## src/rtl/pipelined_adder_pkg.sv

```systemverilog
// rtl/pipelined_adder_pkg.sv - shared types and a width-generic reference add/sub
// Used by the pipelined adder and available to scoreboards.
package adder_pkg;

  typedef enum logic {
    OP_ADD = 1'b0,
    OP_SUB = 1'b1
  } op_e;

  localparam int MAX_WIDTH = 64;

  // Returns {overflow, carry, sum}; only the low 'width' bits of sum are meaningful.
  function automatic logic [MAX_WIDTH+1:0] ref_add(
    input logic [MAX_WIDTH-1:0] a,
    input logic [MAX_WIDTH-1:0] b,
    input logic                 cin,
    input op_e                  op,
    input int                   width
  );
    logic [MAX_WIDTH-1:0] mask;
    logic [MAX_WIDTH-1:0] b_eff;
    logic [MAX_WIDTH-1:0] sum;
    logic [MAX_WIDTH:0]   full;
    logic                 c0;
    logic                 carry;
    logic                 overflow;
    mask  = (width >= MAX_WIDTH) ? '1 : ((MAX_WIDTH'(1) << width) - MAX_WIDTH'(1));
    b_eff = (op == OP_SUB) ? ~b : b;
    c0    = (op == OP_SUB) ? ~cin : cin;
    full  = {1'b0, a & mask} + {1'b0, b_eff & mask} + {{MAX_WIDTH{1'b0}}, c0};
    sum   = full[MAX_WIDTH-1:0] & mask;
    carry = full[7'(width)];
    overflow = carry ^ (a[6'(width - 1)] ^ b_eff[6'(width - 1)] ^ sum[6'(width - 1)]);
    return {overflow, carry, sum};
  endfunction

endpackage

```

## src/rtl/pipelined_adder_slice.sv

```systemverilog
// rtl/pipelined_adder_slice.sv - one SEG-bit carry slice with its pipeline register
// Slice K sums bits [K*SEG +: SEG] and forwards the operands still to be summed.
module adder_slice #(
  parameter int WIDTH = 8,
  parameter int SEG   = 4,
  parameter int K     = 0
) (
  input  logic             clk,
  input  logic             rst_n,
  input  logic             up_valid,
  output logic             up_ready,
  input  logic [WIDTH-1:0] up_a,
  input  logic [WIDTH-1:0] up_b,
  input  logic [WIDTH-1:0] up_sum,
  input  logic             up_carry,
  output logic             dn_valid,
  input  logic             dn_ready,
  output logic [WIDTH-1:0] dn_a,
  output logic [WIDTH-1:0] dn_b,
  output logic [WIDTH-1:0] dn_sum,
  output logic             dn_carry,
  output logic             dn_overflow
);

  localparam int LO = K * SEG;

  logic [SEG:0]     seg_full;
  logic [WIDTH-1:0] sum_next;
  logic             msb_cin;

  assign seg_full = {1'b0, up_a[LO +: SEG]} + {1'b0, up_b[LO +: SEG]} + {{SEG{1'b0}}, up_carry};
  // Carry into the slice's top bit, recovered from the sum bit; needed for signed overflow.
  assign msb_cin  = up_a[LO+SEG-1] ^ up_b[LO+SEG-1] ^ seg_full[SEG-1];

  always_comb begin
    sum_next            = up_sum;
    sum_next[LO +: SEG] = seg_full[SEG-1:0];
  end

  assign up_ready = !dn_valid || dn_ready;

  always_ff @(posedge clk or negedge rst_n) begin
    if (!rst_n) begin
      dn_valid    <= 1'b0;
      dn_a        <= '0;
      dn_b        <= '0;
      dn_sum      <= '0;
      dn_carry    <= 1'b0;
      dn_overflow <= 1'b0;
    end else begin
      if (up_ready) begin
        dn_valid <= up_valid;
      end
      if (up_valid && up_ready) begin
        dn_a        <= up_a;
        dn_b        <= up_b;
        dn_sum      <= sum_next;
        dn_carry    <= seg_full[SEG];
        dn_overflow <= seg_full[SEG] ^ msb_cin;
      end
    end
  end

endmodule

```

## src/rtl/pipelined_adder.sv

```systemverilog
// rtl/pipelined_adder.sv - WIDTH-bit add/subtract split over STAGES registered carry slices
// Valid/ready on both sides; in_ready is a purely combinational backward chain.
module pipelined_adder
  import adder_pkg::*;
#(
  parameter int WIDTH  = 8,
  parameter int STAGES = 2
) (
  input  logic             clk,
  input  logic             rst_n,
  input  logic             in_valid,
  output logic             in_ready,
  input  logic [WIDTH-1:0] a,
  input  logic [WIDTH-1:0] b,
  input  logic             cin,
  input  logic             sub,
  output logic             out_valid,
  input  logic             out_ready,
  output logic [WIDTH-1:0] sum,
  output logic             carry,
  output logic             overflow
);

  localparam int SEG = WIDTH / ((STAGES < 1) ? 1 : STAGES);

  if (WIDTH < 1 || STAGES < 1 || (WIDTH % ((STAGES < 1) ? 1 : STAGES)) != 0) begin : g_bad_params
    $fatal(1, "pipelined_adder: WIDTH must be >=1 and divisible by STAGES >= 1");
  end

  op_e              op;
  logic [WIDTH-1:0] b_eff;
  logic             c0;

  assign op    = op_e'(sub);
  // Subtraction as a + ~b + ~cin, so carry=1 means no borrow.
  assign b_eff = (op == OP_SUB) ? ~b : b;
  assign c0    = (op == OP_SUB) ? ~cin : cin;

  logic             v_p [STAGES+1];
  logic             r_p [STAGES+1];
  logic [WIDTH-1:0] a_p [STAGES+1];
  logic [WIDTH-1:0] b_p [STAGES+1];
  logic [WIDTH-1:0] s_p [STAGES+1];
  logic             c_p [STAGES+1];
  logic             o_p [1:STAGES];

  assign v_p[0]      = in_valid;
  assign a_p[0]      = a;
  assign b_p[0]      = b_eff;
  assign s_p[0]      = '0;
  assign c_p[0]      = c0;
  assign r_p[STAGES] = out_ready;
  assign in_ready    = r_p[0];

  for (genvar k = 0; k < STAGES; k++) begin : g_stage
    adder_slice #(
      .WIDTH (WIDTH),
      .SEG   (SEG),
      .K     (k)
    ) u_slice (
      .clk         (clk),
      .rst_n       (rst_n),
      .up_valid    (v_p[k]),
      .up_ready    (r_p[k]),
      .up_a        (a_p[k]),
      .up_b        (b_p[k]),
      .up_sum      (s_p[k]),
      .up_carry    (c_p[k]),
      .dn_valid    (v_p[k+1]),
      .dn_ready    (r_p[k+1]),
      .dn_a        (a_p[k+1]),
      .dn_b        (b_p[k+1]),
      .dn_sum      (s_p[k+1]),
      .dn_carry    (c_p[k+1]),
      .dn_overflow (o_p[k+1])
    );
  end

  // Only the last slice's carry/overflow describe the full-width result.
  assign out_valid = v_p[STAGES];
  assign sum       = s_p[STAGES];
  assign carry     = c_p[STAGES];
  assign overflow  = o_p[STAGES];

endmodule

```

## config.mk

```make
export PLATFORM = asap7
export DESIGN_NAME = pipelined_adder
export DESIGN_NICKNAME = d
export VERILOG_FILES = /design/src/rtl/pipelined_adder_pkg.sv /design/src/rtl/pipelined_adder_slice.sv /design/src/rtl/pipelined_adder.sv
export SDC_FILE = /design/constraint.sdc
export NUM_CORES = 1
export LEC_CHECK = 0
export ABC_CLOCK_PERIOD_IN_PS = 730
export BUFFER_PORTS_ARGS = -buffer_cell BUFx2_ASAP7_75t_R
export CAP_MARGIN = 20
export CORE_MARGIN = 1
export CORE_UTILIZATION = 59
export CORNER = TC
export CTS_CLUSTER_DIAMETER = 40
export DETAILED_ROUTE_END_ITERATION = 6
export PLACE_DENSITY = 0.86
export SYNTH_ARGS = -nofsm -noshare
export SYNTH_HDL_FRONTEND = slang
export SYNTH_SLANG_ARGS = --single-unit
```

## constraint.sdc

```tcl
# times in ps, capacitances in fF
create_clock -name clk -period 730 [get_ports clk]
set_input_delay 73 -clock clk [delete_from_list [all_inputs] [get_ports clk]]
set_output_delay 73 -clock clk [all_outputs]
set_load 2 [all_outputs]
```

==> results of run 1 <==
[placed cells by master, fill, tap and decap left out]
cell	instances
AND2x2	2
AND2x4	1
AND3x1	4
AO21x1	6
AO21x2	8
AOI211x1	1
AOI21x1	1
BUFx2	37
DFFASRHQNx1	25
FAx1	6
INVx1	21
MAJx2	3
NAND2x1	12
NAND2x2	1
NOR2x1	7
NOR2x2	1
OA21x2	13
OAI21x1	1
OR2x4	1
OR3x1	1
TIEHIx1	25
XNOR2x2	8
XOR2x2	6
[layout make-up]
type,count,area [sq um],share of cell area (%)
clock buffers,4,0.292,1.16
well taps,42,1.22,4.86
flip-flops and latches,25,9.48,37.6
multi-input cells,83,9.77,38.8
repair buffers,33,2.41,9.55
tie cells,25,1.09,4.34
inverters,21,0.919,3.65
[path summary, 6_finish.rpt]
path                                               from                      endpoint  slack, ps  cells after the start
setup / recovery                                    sub   g_stage[0].u_slice.dn_carry        413                      9
hold / removal                                out_ready   g_stage[1].u_slice.dn_valid         30                      2
setup reg to reg            g_stage[0].u_slice.dn_carry  g_stage[1].u_slice.dn_sum[7]        423                      8
min in group asynchronous                         rst_n    g_stage[0].u_slice.dn_a[5]         32                      1
max in group asynchronous                         rst_n   g_stage[1].u_slice.dn_valid        671                      1
hold reg to reg            g_stage[0].u_slice.dn_sum[1]  g_stage[0].u_slice.dn_sum[1]         59                      1
[logic make-up after synthesis]
| family | after synthesis | share of synthesized area, % |
|---|---|---|
| fa+ha+maj | 9 | 7.83 |
| flops | 25 | 45.9 |
| other cells | 1 | 0.212 |
| xor+xnor | 14 | 10.9 |
| buf+inv | 25 | 6.63 |
| compound gates | 30 | 14.9 |
| simple gates | 30 | 13.7 |
[metal layers]
layer	GRT usage, %	vias up	part of all wire [%]
M7	0	-	0
M6	0	0	0
M5	3.36	0	6.3
M4	2.48	18	9.6
M3	14.1	74	52
M2	13.4	684	32
M1	-	492	-
[synthesized netlist by cell type]
cell type,count
AND2x2,2
AND2x4,1
AND3x1,4
AO21x1,6
AO21x2,8
AOI211x1,1
AOI21x1,1
BUFx2,1
BUFx3,1
BUFx6f,2
DFFASRHQNx1,25
FAx1,6
INVx1,21
MAJx2,3
NAND2x1,12
NAND2x2,1
NOR2x1,7
NOR2x2,1
OA21x2,13
OAI21x1,1
OR2x4,1
OR3x1,1
TIEHIx1,1
XNOR2x2,8
XOR2x2,6
[where the power goes]
part | internal [mW] | total, mW | switching [mW] | leakage (nW)
registers | 0.0507 | 0.0568 | 0.00612 | 4.54
clock network | 0.00561 | 0.0168 | 0.0111 | 0.273
logic | 0.0309 | 0.0575 | 0.0267 | 9.99
total | 0.0872 | 0.131 | 0.0439 | 14.8
[flip-flops by register name (all words and copies together) (netlist names)]
register	cells
g_stage.u_slice.dn_sum	12
g_stage.u_slice.dn_overflow	1
g_stage.u_slice.dn_a	4
g_stage.u_slice.dn_carry	2
g_stage.u_slice.dn_b	4
g_stage.u_slice.dn_valid	2
[metrics by stage]
step                worst slack (ps)  hold slack, ps  utilization, %  power, mW
floorplan                        375            51.8               -      0.103
finish                           413            30.3            75.4      0.131
CTS                              412            28.8            75.4      0.132
detailed placement               360            62.2            74.6      0.116
global route                     406            27.4            75.4      0.136
global placement                 368            61.0            74.6      0.115
[critical path: stages]
cell,delay (ps)
BUFx2,34
XNOR2x2,47
FAx1,48
NOR2x1,24
MAJx2,31
AO21x1,25
FAx1,21
AND3x1,29
AO21x2,17
==> metrics.txt, run 1 <==
dpl hpwl 256 um; synth top area cells DFFASRHQNx1 (46%), OA21x2 (6.4%), XNOR2x2 (6.2%); Starting Density 61.9%; final hold violations 0; die width 7.92 um; Worst-Skew Late Latency 48 ps; post-CTS setup buffers 0; core box area 33.4 sq um; worst path required time 763 ps; drt total wl 301 um; slew margin rel. 67.0%; Ys Warns 1; Cell Count, Final, Fillers Out 233; Syn Std Cell Area 20.7 sq um; clock sinks 25; Reg clk slew, reported paths 39 ps; synthesized flop and latch total 25; Die Y-Extent 7.92 um; VDD IR max 3.74 mV; worst hold path type in2reg; GRT Total Usage 6.76%; setup TNS 0 ps; synthesized area per cell 0.154 sq um; CTS Buffer Depth 2; DR DRC count 0; sequential element share of the synthesized area 45.9%; min cycle time layout 317 ps; CTS root buffer BUFx2; number of inserted diodes 0; vias in the first global route 1,293; first-pass GRT wire length 527 um; Final ANT Viol Nets 0; post_cts resized 0; Leak Pwr 14.8 nW; Unique masters post-synth 25; total gr overflow 0; hold-fix buffers at CTS 0; max-slew violations 0; max-cap viol count 0; Rows 21; M3 WL 156 um; 1st-iter DRT viols 24; routability cong. 0.477; M4 wire len 29 um; startpoint types primary input; Peak Freq 3160 MHz; # placed instances 229; 1st-pass router iterations 2; status finished clean; Top-Level Pins 34; critical path class in2reg; M2 wire length 97 um; vias per cell 5.44; die area 62.7 sq um; CTS buffer count 3; Filler cells 179; Critical Path End Type flip-flop; cell taking the most area after synthesis DFFASRHQNx1; RSZ-0062 raised after global routing false; critical-path maximum fanout 11; drt wl/cell 1.29 um; share of cells above drive strength 1 42.4%; final setup fails 0; largest net degree at the start of global routing 26; Port Buffers 33; TritonCTS clock tree done; Least-Margin Pin Slew 106 ps; data arrival time of the worst path 349 ps; H-tree depth 1; fin crit share 43.4%; post-synth top area share 45.9%; fin nets 220; fin area 25.2 sq um; Layout area overhead 21.9%; Cells after Synth 134; Pwr per Cell Area 5210 mW/mm^2; clock skew 4.43 ps; vias 1,268; Cell Area, Placed 24.9 sq um
No activity file was read; power rests on OpenSTA's default activity.
==> run 2, diff against run 1 <==
--- a/config.mk
+++ b/config.mk
@@ -5,15 +5,15 @@
 export SDC_FILE = /design/constraint.sdc
 export NUM_CORES = 1
 export LEC_CHECK = 0
-export ABC_CLOCK_PERIOD_IN_PS = 730
+export ABC_CLOCK_PERIOD_IN_PS = 280
 export BUFFER_PORTS_ARGS = -buffer_cell BUFx2_ASAP7_75t_R
 export CAP_MARGIN = 20
 export CORE_MARGIN = 1
-export CORE_UTILIZATION = 59
+export CORE_UTILIZATION = 49
 export CORNER = TC
 export CTS_CLUSTER_DIAMETER = 40
 export DETAILED_ROUTE_END_ITERATION = 6
-export PLACE_DENSITY = 0.86
+export PLACE_DENSITY = 0.77
 export SYNTH_ARGS = -nofsm -noshare
 export SYNTH_HDL_FRONTEND = slang
 export SYNTH_SLANG_ARGS = --single-unit
==> constraint.sdc (replaced) <==
# times in ps, capacitances in fF
create_clock -name clk -period 280 [get_ports clk]
set_input_delay 28 -clock clk [delete_from_list [all_inputs] [get_ports clk]]
set_output_delay 28 -clock clk [all_outputs]
set_load 2 [all_outputs]
==> run 2 against run 1 <==
Sequential share of layout area down 2.2 points. Utilization down 8.4 points. Critical endpoint is now g_stage[1].u_slice.dn_sum[7]. Global-route usage down 0.26 points. Critical path type is now reg2reg. Power rose to 2.7 times the previous value. Highest routed layer unchanged. Clock skew down 0.49 ps. Register-to-register slack worse by 420 ps. The run now ends with negative setup slack unresolved. Largest cell class unchanged.
==> metrics.txt, run 2 (synthesis results as in run 1) <==
status finished, violations left (was finished clean); violated checks negative setup slack; 1st-iter DRT viols 25 (was 24); reg2reg start g_stage[0].u_slice.dn_b[4] (was g_stage[0].u_slice.dn_carry); startpoint types flip-flop (was primary input); top flop regs g_stage.u_slice.dn_sum: 12 flops, g_stage.u_slice.dn_a: 4 flops, g_stage.u_slice.dn_b: 4 flops (unchanged); dpl hpwl 276 um (was 256 um); critical path class reg2reg (was in2reg); share of cells above drive strength 1 48.6% (was 42.4%); critical-path maximum fanout 2 (was 11); final setup fails 1 (was 0); Total Power 360 uW (was 131 uW); RSZ-0062 raised after global routing true (was false); Leak Pwr 16.5 nW (was 14.8 nW); total gr overflow 0 (unchanged); fin nets 237 (was 220); clock skew 3.93 ps (was 4.43 ps); worst path required time 318 ps (was 763 ps); max FFs per register 12 (unchanged); Die Y-Extent 8.49 um (was 7.92 um); reg2reg path depth 8 (unchanged); Reg clk slew, reported paths 40 ps (was 39 ps); CTS buffer count 3 (unchanged); drt wl/cell 1.31 um (was 1.29 um); r2r endpoint g_stage[1].u_slice.dn_sum[7] (unchanged); worst hold path type in2async (was in2reg); clock sinks 25 (unchanged); Port Buffers 33 (unchanged); routability cong. 0.493 (was 0.477); r2r setup slk -0.2 ps (was 423 ps); final hold violations 0 (unchanged); CTS Buffer Depth 2 (unchanged); delay-heaviest family, CP adder cells (unchanged); Rows 23 (was 21); DR DRC count 0 (unchanged); max incr delay on CP 62 ps (was 48 ps); critical path buffer and inverter count 2 (was 1); die width 8.49 um (was 7.92 um); largest net degree at the start of global routing 26 (unchanged); Biggest register g_stage.u_slice.dn_sum (unchanged); min cycle time layout 280 ps; slew margin rel. 65.7% (was 67.0%); Starting Density 51.8% (was 61.9%); die area 72.1 sq um (was 62.7 sq um); Final WS setup -0.234 ps (was 413 ps); Worst path slowest cell DFFASRHQNx1 (was FAx1); commonest non-fill, non-tap cell in the layout BUFx2 (unchanged); 1st-pass router iterations 2 (unchanged); Critical Path End Type flip-flop (unchanged); Peak Freq 3570 MHz; data arrival time of the worst path 318 ps (was 349 ps); first-pass GRT wire length 579 um (was 527 um); most frequent cells in the layout BUFx2 (42), DFFASRHQNx1 (25), TIEHIx1 (25) (was BUFx2 (37), DFFASRHQNx1 (25), TIEHIx1 (25)); max-slew violations 0 (unchanged); CTS root buffer BUFx2 (unchanged); setup slack after placement -6.32 ps (was 360 ps); max-cap viol count 0 (unchanged); drt total wl 334 um (was 301 um); Final ANT Viol Nets 0 (unchanged); H-tree depth 1 (unchanged); TritonCTS clock tree done (unchanged); Pwr per Cell Area 13,500 mW/mm^2 (was 5210 mW/mm^2); vias per cell 5.22 (was 5.44); Top-Level Pins 34 (unchanged); VDD IR max 4.48 mV (was 3.74 mV); Hold Slack 1.65 ps (was 30.3 ps); Least-Margin Pin Slew 110 ps (was 106 ps); Layout area overhead 29.5% (was 21.9%); vias 1,326 (was 1,268); number of inserted diodes 0 (unchanged); fin crit share 100%; CP cell instances INVx1 > FAx1 > MAJx2 > MAJx2 > INVx2 > FAx1 > NAND2x1 > OA21x2 (was BUFx2 > XNOR2x2 > FAx1 > NOR2x1 > MAJx2 > AO21x1 > FAx1 > AND3x1 > AO21x2); vias in the first global route 1,364 (was 1,293); Worst-Skew Late Latency 49 ps (was 48 ps); GRT Total Usage 6.49% (was 6.76%); core box area 39.9 sq um (was 33.4 sq um)
[run 2: cell types whose count changed in the layout (fill, tap and decap cells not counted)]
| cell | change |
|---|---|
| INVx2 | +3 |
| BUFx3 | +12 |
| INVx1 | -3 |
| BUFx2 | +5 |
[run 2: where the power goes]
group | switching, mW | total (mW) | internal [mW]
registers | 0.0146 | 0.147 | 0.132
logic | 0.0755 | 0.168 | 0.0928
clock network | 0.0303 | 0.0450 | 0.0146
[run 2: area by class of cell]
type / instances / area (sq um)
Clock buffer: 4 / 0.292
Fill cell: 225 / 13.2
Inverter: 21 / 0.962
Multi-Input combinational cell: 83 / 9.77
Sequential cell: 25 / 9.48
Tap cell: 46 / 1.34
Tie cell: 25 / 1.09
Timing Repair Buffer: 50 / 3.82
[run 2: through the flow]
| stage | utilization (%) | TNS (ps) | cells | area [sq um] |
|---|---|---|---|---|
| floorplan | - | -14.2 | 158 | 21.9 |
| global placement | 64.7 | -0.477 | 242 | 25.8 |
| detailed placement | 64.7 | -6.32 | 242 | 25.8 |
| CTS | 66.8 | -6.73 | 253 | 26.7 |
| global route | 67.0 | -31.7 | 254 | 26.8 |
| finish | 67.0 | -0.234 | 254 | 26.8 |
[run 2: worst max-delay path by stage]
stage,start,endpoint,depth (start not counted)
floorplan,sub,g_stage[0].u_slice.dn_carry,9
global placement,sub,g_stage[0].u_slice.dn_carry,9
detailed placement,g_stage[0].u_slice.dn_b[4],g_stage[1].u_slice.dn_sum[7],8
CTS,g_stage[0].u_slice.dn_carry,g_stage[1].u_slice.dn_sum[7],8
global route,g_stage[0].u_slice.dn_carry,g_stage[1].u_slice.dn_sum[7],8
finish,g_stage[0].u_slice.dn_b[4],g_stage[1].u_slice.dn_sum[7],8
[run 2: what timing repair did]
item                                    CTS  global route
hold buffers                              5             0
setup buffers                             2             1
endpoints found under the hold margin    28             0
endpoints found under the setup margin    2             4
pin swaps                                 4             6
resized for setup                         1             0
cloned                                    0             0
[run 2: per-layer routing]
layer	GRT usage, %	routed length (um)	up-vias
M3	13.6	171	61
M1	-	-	525
M2	12.4	110	721
M5	3.69	24	0
M7	0	0	-
M4	2.20	29	19
M6	0	0	0
==> run 3, diff against run 2 <==
--- a/config.mk
+++ b/config.mk
@@ -8,12 +8,14 @@
 export ABC_CLOCK_PERIOD_IN_PS = 280
 export BUFFER_PORTS_ARGS = -buffer_cell BUFx2_ASAP7_75t_R
 export CAP_MARGIN = 20
+export CELL_PAD_IN_SITES_DETAIL_PLACEMENT = 0
+export CELL_PAD_IN_SITES_GLOBAL_PLACEMENT = 2
 export CORE_MARGIN = 1
-export CORE_UTILIZATION = 49
+export CORE_UTILIZATION = 33
 export CORNER = TC
 export CTS_CLUSTER_DIAMETER = 40
 export DETAILED_ROUTE_END_ITERATION = 6
-export PLACE_DENSITY = 0.77
+export PLACE_DENSITY_LB_ADDON = 0.1
 export SYNTH_ARGS = -nofsm -noshare
 export SYNTH_HDL_FRONTEND = slang
 export SYNTH_SLANG_ARGS = --single-unit
==> run 3 against run 2 <==
The run now ends clean. Global-route usage down 2.0 points. Sequential share of layout area down 0.87 points. Critical path depth unchanged. Setup slack better by 0.68 ps. Largest power group unchanged. Power up 2.8%. Clock skew up 1.6 ps. Utilization down 23 points. Via count down 0.30%.
==> metrics.txt, run 3 (synthesis results as in run 1) <==
max-cap viol count 0 (unchanged); Top-Level Pins 34 (unchanged); Final ANT Viol Nets 0 (unchanged); Peak Freq 3580 MHz (was 3570 MHz); critical-path maximum fanout 2 (unchanged); Layout area overhead 32.7% (was 29.5%); worst path required time 320 ps (was 318 ps); fin nets 239 (was 237); GRT Total Usage 4.51% (was 6.49%); VDD IR max 2.62 mV (was 4.48 mV); 1st-pass router iterations 2 (unchanged); H-tree depth 1 (unchanged); Filler cells 348 (was 225); Reg clk slew, reported paths 44 ps (was 40 ps); setup slack after placement -7.23 ps (was -6.32 ps); M4 wire len 21 um (was 29 um); largest net degree at the start of global routing 26 (unchanged); data arrival time of the worst path 320 ps (was 318 ps); dpl hpwl 276 um (about the same); startpoint types flip-flop (unchanged); vias in the first global route 1,273 (was 1,364); Hold Slack 0.991 ps (was 1.65 ps); clock sinks 25 (unchanged); core box area 61.7 sq um (was 39.9 sq um); Port Buffers 33 (unchanged); RSZ-0062 raised after global routing true (unchanged); Cell Count, Final, Fillers Out 268 (was 254); CTS buffer count 3 (unchanged); number of inserted diodes 0 (unchanged); critical path buffer and inverter count 2 (unchanged); CP cell instances INVx2 > FAx1 > MAJx2 > MAJx2 > INVx2 > FAx1 > NAND2x1 > OA21x2 (was INVx1 > FAx1 > MAJx2 > MAJx2 > INVx2 > FAx1 > NAND2x1 > OA21x2); Worst path slowest cell DFFASRHQNx1 (unchanged); max-slew violations 0 (unchanged); Leak Pwr 17.0 nW (was 16.5 nW); final setup fails 0 (was 1); Rows 29 (was 23); clock skew 5.55 ps (was 3.93 ps); # placed instances 257 (was 242); fin crit share 99.8% (was 100%); TritonCTS clock tree done (unchanged); worst hold path type in2async (unchanged); final core utilization 44.4% (was 67.0%); Biggest register g_stage.u_slice.dn_sum (unchanged); vias 1,322 (was 1,326); Pwr per Cell Area 13,500 mW/mm^2 (about the same); total gr overflow 0 (unchanged); Worst-Skew Late Latency 51 ps (was 49 ps); commonest non-fill, non-tap cell in the layout BUFx2 (unchanged); M3 WL 158 um (was 171 um); CTS root buffer BUFx2 (unchanged); max incr delay on CP 66 ps (was 62 ps); die area 98.2 sq um (was 72.1 sq um); Starting Density 33.5% (was 51.8%); first-pass GRT wire length 562 um (was 579 um); max FFs per register 12 (unchanged); DR DRC count 0 (unchanged); share of cells above drive strength 1 50.0% (was 48.6%); setup TNS 0 ps (was -0.234 ps); vias per cell 4.93 (was 5.22); Final WS setup 0.447 ps (was -0.234 ps); Least-Margin Pin Slew 109 ps (was 110 ps); M2 wire length 139 um (was 110 um); Die Y-Extent 9.91 um (was 8.49 um); slew margin rel. 65.9% (was 65.7%); Critical Path End Type flip-flop (unchanged); die width 9.91 um (was 8.49 um); status finished clean (was finished, violations left); critical path class reg2reg (unchanged); top flop regs g_stage.u_slice.dn_sum: 12 flops, g_stage.u_slice.dn_a: 4 flops, g_stage.u_slice.dn_b: 4 flops (unchanged); min cycle time layout 280 ps (about the same); reg2reg start g_stage[0].u_slice.dn_b[4] (unchanged); most frequent cells in the layout BUFx2 (42), DFFASRHQNx1 (25), TIEHIx1 (25) (unchanged); drt total wl 337 um (was 334 um); delay-heaviest family, CP adder cells (unchanged); final hold violations 0 (unchanged); 1st-iter DRT viols 38 (was 25); drt wl/cell 1.26 um (was 1.31 um); routability cong. 0.504 (was 0.493); launch point of the critical path g_stage[0].u_slice.dn_b[4] (unchanged); CTS Buffer Depth 2 (unchanged)
run 3: changes by cell type in the layout (fill, tap and decap cells not counted):
cell and delta:
INVx1 -1, BUFx3 +1, INVx2 +1, OR3x2 +1
BUFx10 +1, OR3x1 -1
run 3: area by class of cell:
type	instances	area (sq um)	share of cell area, %
flip-flops and latches	25	9.48	34.6
inverters	21	0.977	3.56
repair buffers	52	3.98	14.5
well taps	58	1.69	6.17
tie cells	25	1.09	3.99
clock buffers	4	0.423	1.54
multi-input cells	83	9.78	35.7
run 3: metal layers:
metal | part of all wire, % | track usage [%]
M7 | 0 | 0
M6 | 0 | 0
M5 | 5.0 | 2.37
M4 | 6.2 | 1.53
M3 | 47 | 8.49
M2 | 41 | 9.87
run 3: what timing repair did:
item | CTS | global route
setup endpoints to repair | 3 | 3
setup buffers | 1 | 0
gates resized for setup | 2 | 1
hold buffers | 5 | 1
pin swaps | 4 | 3
hold endpoints to repair | 28 | 1
run 3: worst paths after layout:
| path | depth (start not counted) | to | slack, ps |
|---|---|---|---|
| min in group clk | 3 | g_stage[0].u_slice.dn_valid | 1 |
| setup reg to reg | 8 | g_stage[1].u_slice.dn_sum[7] | 0.4 |
| max in group asynchronous | 2 | g_stage[0].u_slice.dn_sum[3] | 250 |
| setup / recovery | 8 | g_stage[1].u_slice.dn_sum[7] | 0.4 |
| hold reg to reg | 1 | g_stage[0].u_slice.dn_sum[1] | 61 |
| hold / removal | 2 | g_stage[1].u_slice.dn_overflow | 1 |
run 3: power by group:
| group | total [mW] | switching [mW] | leakage, nW | internal, mW |
|---|---|---|---|---|
| clock network | 0.0585 | 0.0324 | 0.512 | 0.0261 |
| registers | 0.146 | 0.0144 | 4.54 | 0.132 |
| logic | 0.165 | 0.0737 | 11.9 | 0.0914 |
run 3: worst reg2reg max path, stage delays in order (launching register included):
cell and delay, ps:
DFFASRHQNx1 66, INVx2 13, FAx1 29, MAJx2 32
MAJx2 26, INVx2 9, FAx1 53, NAND2x1 17
OA21x2 24
run 3: stage by stage:
step | total power [mW] | cell area (sq um)
5_1_grt | 0.385 | 27.4
2_1_floorplan | 0.270 | 21.9
4_1_cts | 0.373 | 27.3
3_5_place_dp | 0.315 | 26.4
6_report | 0.370 | 27.4
3_3_place_gp | 0.313 | 26.4
